**src/rtl/run_expander.sv**
```systemverilog
// Run-length expander: (value, count) pairs become a byte stream, optionally packed into a frame buffer.
// Buffer logic is compiled only when RUN_EXPANDER_PACK_EN is defined; otherwise out_arr/out_len/overflow read 0.
module run_expander #(
    parameter int N = 8
) (
    input  logic           clk,
    input  logic           rst_n,
    input  logic           in_valid,
    output logic           in_ready,
    input  logic [7:0]     in_value,
    input  logic [3:0]     in_count,
    input  logic           in_last,
    output logic           out_valid,
    input  logic           out_ready,
    output logic [7:0]     out_data,
    output logic           out_last,
    output logic [8*N-1:0] out_arr,
    output logic [7:0]     out_len,
    output logic           done,
    output logic           overflow
);

    typedef enum logic [1:0] {IDLE, EMIT, DONE} state_t;

    state_t     state_reg, state_next;
    logic [7:0] value_reg;
    logic [3:0] count_reg;
    logic       last_reg;
    logic       accept;
    logic       xfer;

    assign accept = in_valid && (state_reg == IDLE);
    assign xfer   = out_ready && (state_reg == EMIT);

    always_ff @(posedge clk or negedge rst_n) begin
        if (!rst_n) begin
            state_reg <= IDLE;
        end else begin
            state_reg <= state_next;
        end
    end

    always_comb begin
        state_next = state_reg;
        case (state_reg)
            IDLE: begin
                if (in_valid) begin
                    if (in_count != 4'd0) begin
                        state_next = EMIT;
                    end else if (in_last) begin
                        state_next = DONE;
                    end
                end
            end
            EMIT: begin
                if (out_ready && count_reg == 4'd1) begin
                    state_next = last_reg ? DONE : IDLE;
                end
            end
            DONE:    state_next = IDLE;
            default: state_next = IDLE;
        endcase
    end

    // Zero-count pairs never enter EMIT, so the latched run is left untouched for them.
    always_ff @(posedge clk or negedge rst_n) begin
        if (!rst_n) begin
            value_reg <= 8'd0;
            count_reg <= 4'd0;
            last_reg  <= 1'b0;
        end else if (accept && in_count != 4'd0) begin
            value_reg <= in_value;
            count_reg <= in_count;
            last_reg  <= in_last;
        end else if (xfer) begin
            count_reg <= count_reg - 4'd1;
        end
    end

    assign in_ready  = (state_reg == IDLE);
    assign out_valid = (state_reg == EMIT);
    assign out_data  = value_reg;
    assign out_last  = (state_reg == EMIT) && last_reg && (count_reg == 4'd1);
    assign done      = (state_reg == DONE);

`ifdef RUN_EXPANDER_PACK_EN
    localparam logic [7:0] N_LEN = 8'(N);

    logic       frame_start_reg;
    logic [7:0] len_reg;
    logic       overflow_reg;
    logic       clear;

    // Buffer contents survive past done and are wiped only when the next frame's first pair arrives.
    assign clear = accept && frame_start_reg;

    always_ff @(posedge clk or negedge rst_n) begin
        if (!rst_n) begin
            frame_start_reg <= 1'b1;
            len_reg         <= 8'd0;
            overflow_reg    <= 1'b0;
        end else begin
            if (state_reg == DONE) begin
                frame_start_reg <= 1'b1;
            end else if (accept) begin
                frame_start_reg <= 1'b0;
            end
            if (clear) begin
                len_reg      <= 8'd0;
                overflow_reg <= 1'b0;
            end else if (xfer) begin
                if (len_reg < N_LEN) begin
                    len_reg <= len_reg + 8'd1;
                end else begin
                    overflow_reg <= 1'b1;
                end
            end
        end
    end

    for (genvar gi = 0; gi < N; gi++) begin : g_slot
        logic [7:0] byte_reg;
        always_ff @(posedge clk or negedge rst_n) begin
            if (!rst_n) begin
                byte_reg <= 8'd0;
            end else if (clear) begin
                byte_reg <= 8'd0;
            end else if (xfer && len_reg == 8'(gi)) begin
                byte_reg <= value_reg;
            end
        end
        assign out_arr[8*gi +: 8] = byte_reg;
    end

    assign out_len  = len_reg;
    assign overflow = overflow_reg;
`else
    assign out_arr  = '0;
    assign out_len  = 8'd0;
    assign overflow = 1'b0;
`endif

endmodule

```
**config.mk**
```make
export PLATFORM = ihp-sg13g2
export DESIGN_NAME = run_expander
export DESIGN_NICKNAME = d
export VERILOG_FILES = /design/src/rtl/run_expander.sv
export SDC_FILE = /design/constraint.sdc
export NUM_CORES = 1
export LEC_CHECK = 0
export BUFFER_PORTS_ARGS = -buffer_cell sg13g2_buf_1
export CAP_MARGIN = 20
export CORE_MARGIN = 18
export CORE_UTILIZATION = 26
export CTS_CLUSTER_SIZE = 5
export DETAILED_ROUTE_END_ITERATION = 10
export SLEW_MARGIN = 20
export SYNTH_ARGS = -nofsm -noshare
export SYNTH_HDL_FRONTEND = slang
export SYNTH_SLANG_ARGS = --single-unit
```
**constraint.sdc**
```tcl
create_clock -name clk -period 2 [get_ports clk]
set_clock_uncertainty 0.05 [all_clocks]
set_input_delay 0.4 -clock clk [delete_from_list [all_inputs] [get_ports clk]]
set_output_delay 0.4 -clock clk [all_outputs]
set_load 0.02 [all_outputs]
```
# [Yosys cells after proc, flatten, opt, wreduce, memory -nomap -nowiden]
# Index checks and enable logic that the tools add are counted.
[word_totals] regBits=15 latchBits=0 ram_bits=0 mem_bits_ro=0 in_bits=17 word_cells=29 mem_count=0
[op_classes] add_sub_neg=1 n_mul=0 n_div=0 magnitude_cmp=0 n_eq_ne=6 shifts=0 muxes=8 bitwise=0 n_reduce_logical=10
[ops] op="$mux W2" count=5
[ops] op="$mux W4" count=2
[ops] op="$logic_and A1 B1 Y1" count=6
[ops] op="$eq A4 B1 Y1 const B" count=1
[ops] op="$pmux W2 S2" count=1
[ops] op="$reduce_bool A4 Y1" count=1
[ops] op="$sub A4 B1 Y4 const B" count=1
[ops] op="$ne A3 B1 Y1 const B" count=1
[ops] op="$reduce_and A3 Y1" count=1
[ops] op="$eq A2 B1 Y1 const B" count=1
[ops] op="$eq A2 B2 Y1 const B" count=1
[ops] op="$logic_not A2 Y1" count=1
[ops] op="$ne A2 B1 Y1 const B" count=1
[ops] op="$ne A2 B2 Y1 const B" count=1
[ops] op="$reduce_bool A2 Y1" count=1

# [Longest topological paths before layout]
# Gate-level depths: netlist (run 1).
[logic_depth] depth_word=4 depth_mapped=6 ltp_nobuf=4

# [Worst setup path before layout (run 1)]
# No wires, ideal clock.
[synth_path] kind="in2reg" from="input port in_count[2]" to="register value_reg[0], in the netlist out_data[0]" arrival_ns=1.000 slack_ns=0.828 cell_stages=5 cell_sequence="or4_1 nand3_1 buf_4 buf_16 mux2_1"
[synth_between] elab_chain_cells=2
[synth_lines] element="start: declaration" line="11" text="input logic [3:0] in_count,"
[synth_lines] element="$reduce_bool A4 Y1" line="71" text="end else if (accept && in_count != 4'd0) begin"
[synth_lines] element="$logic_and A1 B1 Y1" line="71"
[synth_lines] element="end signal: assignment" line="72" text="value_reg <= in_value;"
[synth_lines] element="end: declaration" line="26" text="logic [7:0] value_reg;"
# Every way passes these cells.
# A chain may end at the register's enable or synchronous reset.

# [Worst setup path in the final report (run 1)]
[layout_path] from="register count_reg[0]" to="output port out_last"
[layout_between] elab_chain_cells=2
[layout_lines] element="start: declaration" line="27" text="logic [3:0] count_reg;"
[layout_lines] element="start signal: assignment" line="73" text="count_reg <= in_count;"
[layout_lines] element="start signal: assignment" line="76" text="count_reg <= count_reg - 4'd1;"
[layout_lines] element="$eq A4 B1 Y1" line="83" text="assign out_last = (state_reg == EMIT) && last_reg && (count_reg == 4'd1);"
[layout_lines] element="$logic_and A1 B1 Y1" line="83"
[layout_lines] element="end: declaration" line="16" text="output logic out_last,"
# Every way passes these cells.

==> flow_summary_export.csv, run 1 <==
group,metric,value,unit
placed_design,dpl_worst_slack,0.589,ns
finish,final_cell_mix,"73 x tielo, 29 x buf_1, 15 x dfrbpq_1, 12 x nand3_1, 7 x mux2_1",
floorplan,num_rows,22,
cts,cts.path.max_buffers,2,
worst_setup_path,end_kind,"primary output",
finish,fin_cells,172,
finish,n_antenna_cell,0,
global_routing,antenna_found_initial,0,
cts,h-tree-depth,2,
finish,fin_nets,190,
timing,grt_setup_unrepaired,"false",
timing,fin_tns_setup,0,ns
global_routing,grt_max_degree,9,
timing,hold_viol,0,
timing,setup_ws,0.535,ns
finish,n_fill_cell,488,
routing,wirelength,4190,µm
synth,synthDistinctLibCells,25,
timing,fanout_violations,0,
global_routing,grt_pass1_wl,5810,µm
floorplan,taps,0,
placed_design,port_buffers,28,
run,drv_cap,0,
global_routing,grt_pass1_vias,767,
timing,maxSlewHeadroom,89.1,%
routing,wl_per_cell,24.3,µm
power,cellPowerDensity,594,nW/µm²
power,leakage,0.312,µW
synth,yosysSeqAreaShare,39.3,%
routing,wl_metal2,2210,µm
finish,largest_reg_flops,8,
timing,fin_crit,1.46,ns
worst_setup_path,crit_chain,"inv_1 -> nor4_1 -> and3_1 -> buf_1",
synth,synthesis.area_per_instance,13.4,µm²
min_path,min_delay_path_depth,1,
finish,drive_above_1_share,6.40,%
floorplan,dieArea,14600,µm²
worst_setup_path,critPathMaxStageDelay,0.25,ns
timing,drv_slew,0,
floorplan,die_w,121,µm
timing,fmax,683,MHz
min_path,whs_endpoint,"out_data[3]$_DFFE_PN0P_",
cts,cts_resized,0,
timing,timing_worst_slew_pin_value,0.274,ns
worst_setup_path,r2r-end,"out_data[7]$_DFFE_PN0P_",
routing,drtIter0Drc,30,
cts,root_buffer,"buf_4",
routing,first_pass_iters,4,
worst_setup_path,cp-startpoint,"count_reg[0]$_DFFE_PN0P_",
min_path,min_from,"out_data[3]$_DFFE_PN0P_",
cts,cts_inserted_buffers,5,
cts,clock_sinks,15,
cts,cts_tree,"built",
cts,cts_setup_buffers,0,
routing,viasPerCell,3.96,
outcome,status,"completed",
worst_setup_path,path_buf_inv,2,
synth,synth-seq-cells,15,
floorplan,die_y,121,µm
global_routing,grt_usage,3.85,%
worst_setup_path,crit_required,1.55,ns
global_routing,overflow,0,
timing,fin_crit_sh,73.2,%
finish,syn_to_final_growth,12.3,%
placed_design,placed_cells,166,
worst_setup_path,crit_family,"simple AND/OR/NAND/NOR gates",
worst_setup_path,r2r_slack,0.79,ns
cts,holdBufCountCts,0,
synth,postSynthCellCount,139,
worst_setup_path,cp-start-kind,"flop",
cts,insertion_delay,0.18,ns
routing,wl_metal3,1940,µm
floorplan,start_util,26.6,%
floorplan,design.core.area,7030,µm²
routing,post-route-drc-count,0,
power,vdd_drop_max,1.64,mV
synth,yosysWarningCount,1,
worst_setup_path,slowest_stage,"nor4_1",
synth,syn_area,1870,µm²
floorplan,ios,102,
cts,clk_transition_reported_paths,0.04,ns
min_path,hold_class,"reg -> reg",
worst_setup_path,critical_path_arrival,1.01,ns
worst_setup_path,r2r_start,"state_reg[0]$_DFFE_PN0P_",
placed_design,place_hpwl,3680,µm
routing,metal4WireLength,41,µm
worst_setup_path,crit_type,"reg -> out",
worst_setup_path,ff2ff_path_depth,4,
routing,num_vias,681,
timing,setup_viol,0,
placed_design,gp_congestion,0.588,
finish,post-route-util,29.9,%
routing,drtAntennaViolNets,0,
finish,final_common_cell,"tielo",
worst_setup_path,worst-path-max-fanout,5,
==> per-layer routing <==
layer / global-route usage, % / vias up / share of wire (%)
Metal1: - / 384 / -
Metal2: 9.00 / 289 / 53
Metal3: 6.66 / 8 / 46
Metal4: 0 / 0 / 0.98
Metal5: 0 / - / 0
==> per-stage QoR <==
step | cell area [µm²] | hold slack (ns) | total power [µW]
floorplan | 2390 | 0.231 | 1020
global placement | 2020 | 0.259 | 1080
detailed placement | 2020 | 0.258 | 1090
CTS | 2100 | 0.269 | 1250
global route | 2100 | 0.278 | 1330
finish | 2100 | 0.264 | 1250
==> worst max path at each step <==
stage                              endpoint  slack, ns  depth (start not counted)
finish                             out_last       0.54                          4
global route                       out_last       0.45                          4
CTS                                out_last       0.54                          4
global placement    out_data[7]$_DFFE_PN0P_       0.62                          5
detailed placement  out_data[7]$_DFFE_PN0P_       0.59                          5
floorplan           out_data[0]$_DFFE_PN0P_       0.83                          5
==> power breakdown <==
part	internal, µW	switching [µW]
clock network	92.9	71.3
logic	168	251
registers	602	62.4
total	863	385
==> logic make-up after synthesis <==
group,count (synthesis),share of synthesized area [%]
buf+inv,77,32.1
simple gates,31,15.9
flops,15,39.3
mux,9,8.93
compound gates,5,2.52
xor+xnor,1,0.777
other cells,1,0.388
==> synth_stat cells (all sizes together) <==
master  instances  area, µm²
and3            2       25.4
nor2            2       18.1
o21ai           3       27.2
a21oi           1       9.07
nor4            1       10.9
nand4           1       10.9
nand3          12        109
buf            75        590
or2             1       10.9
nor3            2       18.1
a22oi           1       10.8
and2            2       18.1
inv             2       10.9
mux2            9        167
xor2            1       14.5
dfrbpq         15        735
nor2b           4       39.9
tielo           1       7.26
nand2           3       21.8
or4             1       14.5
==> cell type report <==
class                   instances  area, µm²  area share [%]
tie cells                      73        530            25.2
flip-flops and latches         15        735            35.0
clock inverters                 1       5.44           0.259
repair buffers                 30        220            10.5
multi-input cells              46        526            25.1
clock buffers                   5       72.6            3.46
inverters                       2       10.9           0.519
Power figures use the tool's default switching activity.
==> run 2: changes to the inputs <==
- clock period: 2 -> 1.49 ns (I/O delays scaled with it)
==> run 2 against run 1 <==
  * Utilization rose by 0.21 points
  * Final cell count did not move
  * Critical path type unchanged
  * Clock power rose by 34%
  * Count of clock-buffer cells in the layout did not move
  * Non-clock buffer count did not move
==> flow_summary_export.csv, run 2 (synthesized netlist as in run 1, its figures left out) <==
group,metric,value,unit
outcome,status,"completed",
placed_design,gp_congestion,0.589,
cts,cts_resized,0,
worst_setup_path,ff2ff_path_depth,4,
global_routing,grt_pass1_vias,773,
floorplan,start_util,26.6,%
min_path,whs_endpoint,"out_data[3]$_DFFE_PN0P_",
placed_design,port_buffers,28,
cts,root_buffer,"buf_4",
cts,cts_inserted_buffers,5,
routing,drtIter0Drc,43,
timing,fin_crit_sh,92.9,%
cts,clock_sinks,15,
power,vdd_drop_max,3.33,mV
worst_setup_path,r2r-end,"out_data[5]$_DFFE_PN0P_",
cts,cts_tree,"built",
timing,hold_viol,0,
worst_setup_path,cp-start-kind,"flop",
routing,num_vias,678,
global_routing,overflow,0,
floorplan,dieArea,14600,µm²
floorplan,die_w,121,µm
run,drv_cap,0,
worst_setup_path,r2r_start,"state_reg[0]$_DFFE_PN0P_",
timing,drv_slew,0,
power,leakage,0.312,µW
global_routing,grt_max_degree,9,
finish,final_cell_mix,"73 x tielo, 29 x buf_1, 15 x dfrbpq_1, 12 x nand3_1, 7 x mux2_1",
timing,fmax,722,MHz
worst_setup_path,end_kind,"primary output",
worst_setup_path,crit_type,"reg -> out",
min_path,min_from,"in_value[3]",
timing,fanout_violations,0,
timing,grt_setup_unrepaired,"false",
finish,n_antenna_cell,0,
floorplan,taps,0,
routing,wirelength,4170,µm
routing,viasPerCell,3.94,
min_path,hold_class,"in -> reg",
placed_design,place_area,2040,µm²
routing,drtAntennaViolNets,0,
timing,timing_worst_slew_pin_value,0.302,ns
finish,fin_nets,190,
finish,largest_reg_flops,8,
global_routing,antenna_found_initial,0,
worst_setup_path,critical_path_arrival,1.04,ns
worst_setup_path,worst-path-max-fanout,5,
routing,post-route-drc-count,0,
placed_design,place_hpwl,3730,µm
finish,syn_to_final_growth,13.1,%
cts,cts_setup_buffers,0,
worst_setup_path,r2r_slack,0.33,ns
worst_setup_path,crit_required,1.14,ns
cts,clk_transition_reported_paths,0.04,ns
floorplan,design.core.area,7030,µm²
floorplan,die_y,121,µm
timing,fin_crit,1.38,ns
timing,setup_viol,0,
global_routing,grt_usage,3.77,%
finish,final_common_cell,"tielo",
floorplan,ios,102,
cts,holdBufCountCts,0,
min_path,min_delay_path_depth,2,
cts,cts.path.max_buffers,2,
finish,design_area,2110,µm²
cts,h-tree-depth,2,
timing,fin_tns_setup,0,ns
timing,maxSlewHeadroom,88.0,%
power,cellPowerDensity,796,nW/µm²
global_routing,grt_pass1_wl,5670,µm
cts,insertion_delay,0.18,ns
floorplan,num_rows,22,
finish,drive_above_1_share,6.40,%
routing,first_pass_iters,4,
routing,wl_per_cell,24.2,µm
-- run 2: metal layers --
| metal | vias up | share of wire (%) | wire, µm | GRT usage, % |
|---|---|---|---|---|
| Metal1 | 385 | - | - | - |
| Metal2 | 279 | 51 | 2140 | 8.47 |
| Metal3 | 14 | 48 | 1990 | 6.76 |
| Metal4 | 0 | 0.82 | 34 | 0 |
| Metal5 | - | 0 | 0 | 0 |
-- run 2: worst max path at each step --
stage                                   from                 endpoint  cells past startpoint  slack, ns
floorplan                        in_count[2]  out_data[0]$_DFFE_PN0P_                      5       0.42
global placement                 in_count[1]  out_data[7]$_DFFE_PN0P_                      5       0.26
detailed placement               in_count[0]  out_data[7]$_DFFE_PN0P_                      5       0.25
CTS                 count_reg[0]$_DFFE_PN0P_                 out_last                      4       0.12
global route        count_reg[0]$_DFFE_PN0P_                 out_last                      4       0.03
finish              count_reg[0]$_DFFE_PN0P_                 out_last                      4       0.11
-- run 2: worst max-delay path, cell delays in order, from the launching register on --
cell	delay (ns)
dfrbpq_1	0.22
inv_1	0.06
nor4_1	0.27
and3_1	0.18
buf_1	0.13
-- run 2: power breakdown --
part | switching, µW | internal [µW] | total [µW]
Combinational | 333 | 235 | 568
Clock | 94.5 | 125 | 219
Sequential | 86.5 | 808 | 894
-- run 2: through the flow --
| stage | hold WS [ns] | instances | setup WS (ns) | power, µW | util [%] |
|---|---|---|---|---|---|
| after floorplan | 0.231 | 211 | 0.420 | 1370 | - |
| after global placement | 0.259 | 166 | 0.261 | 1470 | 29.0 |
| after detailed placement | 0.259 | 166 | 0.247 | 1470 | 29.0 |
| after CTS | 0.246 | 172 | 0.117 | 1690 | 30.1 |
| after global routing | 0.242 | 172 | 0.0256 | 1790 | 30.1 |
| final | 0.252 | 172 | 0.106 | 1680 | 30.1 |
-- run 2: layout make-up --
type / count / area (µm²)
multi-input combinational: 46 / 526
clock inverter: 1 / 5.44
timing repair buffer: 30 / 234
sequential: 15 / 735
fill: 487 / 4910
clock buffer: 5 / 72.6
tie: 73 / 530
inverter: 2 / 10.9
==> run 3: changes to the inputs <==
- ABC_AREA: default -> 1
==> run 3 against run 2 <==
  * Maximum frequency up 18%
  * Routed wire length up 5.8%
  * Final cell count up 19%
  * First-iteration DRC count up 33%
  * Clock power about the same
  * Sequential power down 0.8%
  * Critical path type unchanged
  * Largest cell class unchanged
==> flow_summary_export.csv, run 3 <==
group,metric,value,unit
outcome,status,"completed",
routing,wirelength,4410,µm
power,switching_share,34.0,%
power,clkPwrFrac,12.9,%
global_routing,grt_pass1_vias,859,
timing,fanout_violations,0,
synth,netlist_top_cells_area,"dfrbpq_1 38%, buf_1 28%, nand2_1 8.7%, o21ai_1 4.7%, inv_1 4.2%",
routing,first_pass_iters,4,
min_path,hold_class,"in -> reg",
synth,synth_ff_type,"dfrbpq_1",
finish,post-route-util,31.0,%
global_routing,overflow,0,
timing,fin_crit,1.17,ns
synth,yosys.area_share.simple,19.6,%
run,drv_cap,0,
placed_design,gp_congestion,0.590,
synth,postSynthCellCount,168,
worst_setup_path,end_kind,"primary output",
cts,cts_inserted_buffers,5,
timing,setup_viol,0,
timing,whs,0.234,ns
worst_setup_path,worst-path-max-fanout,4,
synth,syn_area,1920,µm²
floorplan,taps,0,
global_routing,grt_pass1_wl,6070,µm
routing,wl_metal2,2430,µm
cts,clock_sinks,15,
routing,wl_metal3,1940,µm
synth,synth_xor_area_share,2.27,%
placed_design,placed_cells,198,
synth,synth_comb_area_leader,"buffers and inverters",
worst_setup_path,crit_type,"reg -> out",
floorplan,num_rows,22,
worst_setup_path,crit_required,1.14,ns
finish,final_common_cell,"tielo",
worst_setup_path,cp-start-kind,"flop",
synth,synth-seq-cells,15,
placed_design,port_buffers,28,
timing,hold_viol,0,
worst_setup_path,critical_path_arrival,0.83,ns
routing,metal4WireLength,39,µm
power,switchingPower,581,µW
finish,fin_cells,204,
cts,root_buffer,"buf_4",
synth,synth_compound_area_share,5.76,%
synth,synthesis.area_per_instance,11.4,µm²
placed_design,place_area,2130,µm²
synth,yosysWarningCount,1,
power,seqPwrFrac,51.9,%
global_routing,grt_usage,3.91,%
power,cellPowerDensity,775,nW/µm²
finish,seq_area,735,µm²
power,cell_internal_pwr,1130,µW
routing,drtAntennaViolNets,0,
floorplan,start_util,27.0,%
finish,syn_to_final_growth,14.7,%
timing,fin_crit_sh,78.8,%
routing,viasPerCell,3.77,
synth,synth_top_area_share,38.2,%
cts,clk_transition_reported_paths,0.04,ns
synth,synth_area_leader_cell,"dfrbpq_1",
floorplan,dieArea,14900,µm²
timing,timing_worst_slew_pin_value,0.221,ns
power,pwr-share-comb,35.2,%
finish,largest_reg_flops,8,
finish,fin_nets,222,
timing,drv_slew,0,
finish,n_antenna_cell,0,
placed_design,place_hpwl,3890,µm
timing,grt_setup_unrepaired,"false",
finish,design_area,2200,µm²
cts,cts.path.max_buffers,2,
cts,cts_setup_buffers,0,
timing,fin_tns_setup,0,ns
floorplan,die_w,122,µm
floorplan,die_y,122,µm
floorplan,design.core.area,7110,µm²
synth,synthDistinctLibCells,18,
power,vdd_drop_max,7.11,mV
global_routing,grt_max_degree,9,
timing,maxSlewHeadroom,91.2,%
synth,yosysSeqAreaShare,38.2,%
routing,post-route-drc-count,0,
global_routing,antenna_found_initial,0,
floorplan,ios,102,
routing,wl_per_cell,21.6,µm
finish,n_fill_cell,500,
routing,drtIter0Drc,57,
synth,synthMuxAreaShare,0,%
finish,multi_input_area,532,µm²
cts,holdBufCountCts,0,
finish,drive_above_1_share,5.88,%
synth,synth_most_common_cell,"buf_1",
cts,insertion_delay,0.18,ns
routing,num_vias,770,
timing,fmax,852,MHz
finish,final_cell_mix,"73 x tielo, 32 x buf_1, 23 x nand2_1, 16 x inv_1, 15 x dfrbpq_1",
synth,synthTopCellsByCount,"73 x buf_1, 23 x nand2_1, 15 x dfrbpq_1, 15 x inv_1, 10 x o21ai_1",
cts,cts_tree,"built",
cts,cts_resized,0,
power,leakage,0.308,µW
cts,h-tree-depth,2,
run 3: critical path, stage by stage, from the launching register on:
cell and delay, ns:
dfrbpq_1 0.21, inv_1 0.05, nor2_2 0.09, nand2_1 0.10, nor2_1 0.07, buf_1 0.13
run 3: worst paths after layout:
path | startpoint | slack (ns) | cells after the start | endpoint
hold reg to reg | out_data[7]$_DFFE_PN0P_ | 0.24 | 2 | out_data[7]$_DFFE_PN0P_
hold / removal | in_value[0] | 0.23 | 3 | out_data[0]$_DFFE_PN0P_
setup / recovery | state_reg[0]$_DFFE_PN0P_ | 0.32 | 5 | out_last
min in group asynchronous | rst_n | 0.42 | 1 | state_reg[1]$_DFFE_PN0P_
setup reg to reg | state_reg[1]$_DFFE_PN0P_ | 0.51 | 4 | out_data[1]$_DFFE_PN0P_
max in group asynchronous | rst_n | 0.77 | 2 | out_data[1]$_DFFE_PN0P_
run 3: cell families after synthesis:
family | after synthesis
AO/OA/AOI/OAI | 12
flip-flops | 15
other | 1
AND/OR/NAND/NOR | 46
XOR/XNOR | 3
buffers and inverters | 91
run 3: final cells by class:
type,count,area share (%)
sequential,15,33.3
multi-input combinational,61,24.1
tie,73,24.0
timing repair buffer,33,10.9
inverter,16,4.03
clock buffer,5,3.29
clock inverter,1,0.247
run 3: layer usage:
metal   track usage [%]  up-vias  part of all wire (%)
Metal1                -      453                     -
Metal5                0        -                     0
Metal2             9.45      305                    55
Metal3             6.52       12                    44
Metal4                0        0                  0.89
run 3: power groups by stage:
stage	combinational (µW)	clock, µW	sequential [µW]
after floorplan	424	0	938
after global placement	589	0	895
after detailed placement	599	0	895
after CTS	602	229	891
after global routing	679	244	905
final	601	220	887
run 3: stage by stage:
| stage | power, µW | setup slack, ns |
|---|---|---|
| global route | 1830 | 0.240 |
| finish | 1710 | 0.316 |
| CTS | 1720 | 0.302 |
| global placement | 1480 | 0.421 |
| floorplan | 1360 | 0.516 |
| detailed placement | 1490 | 0.378 |
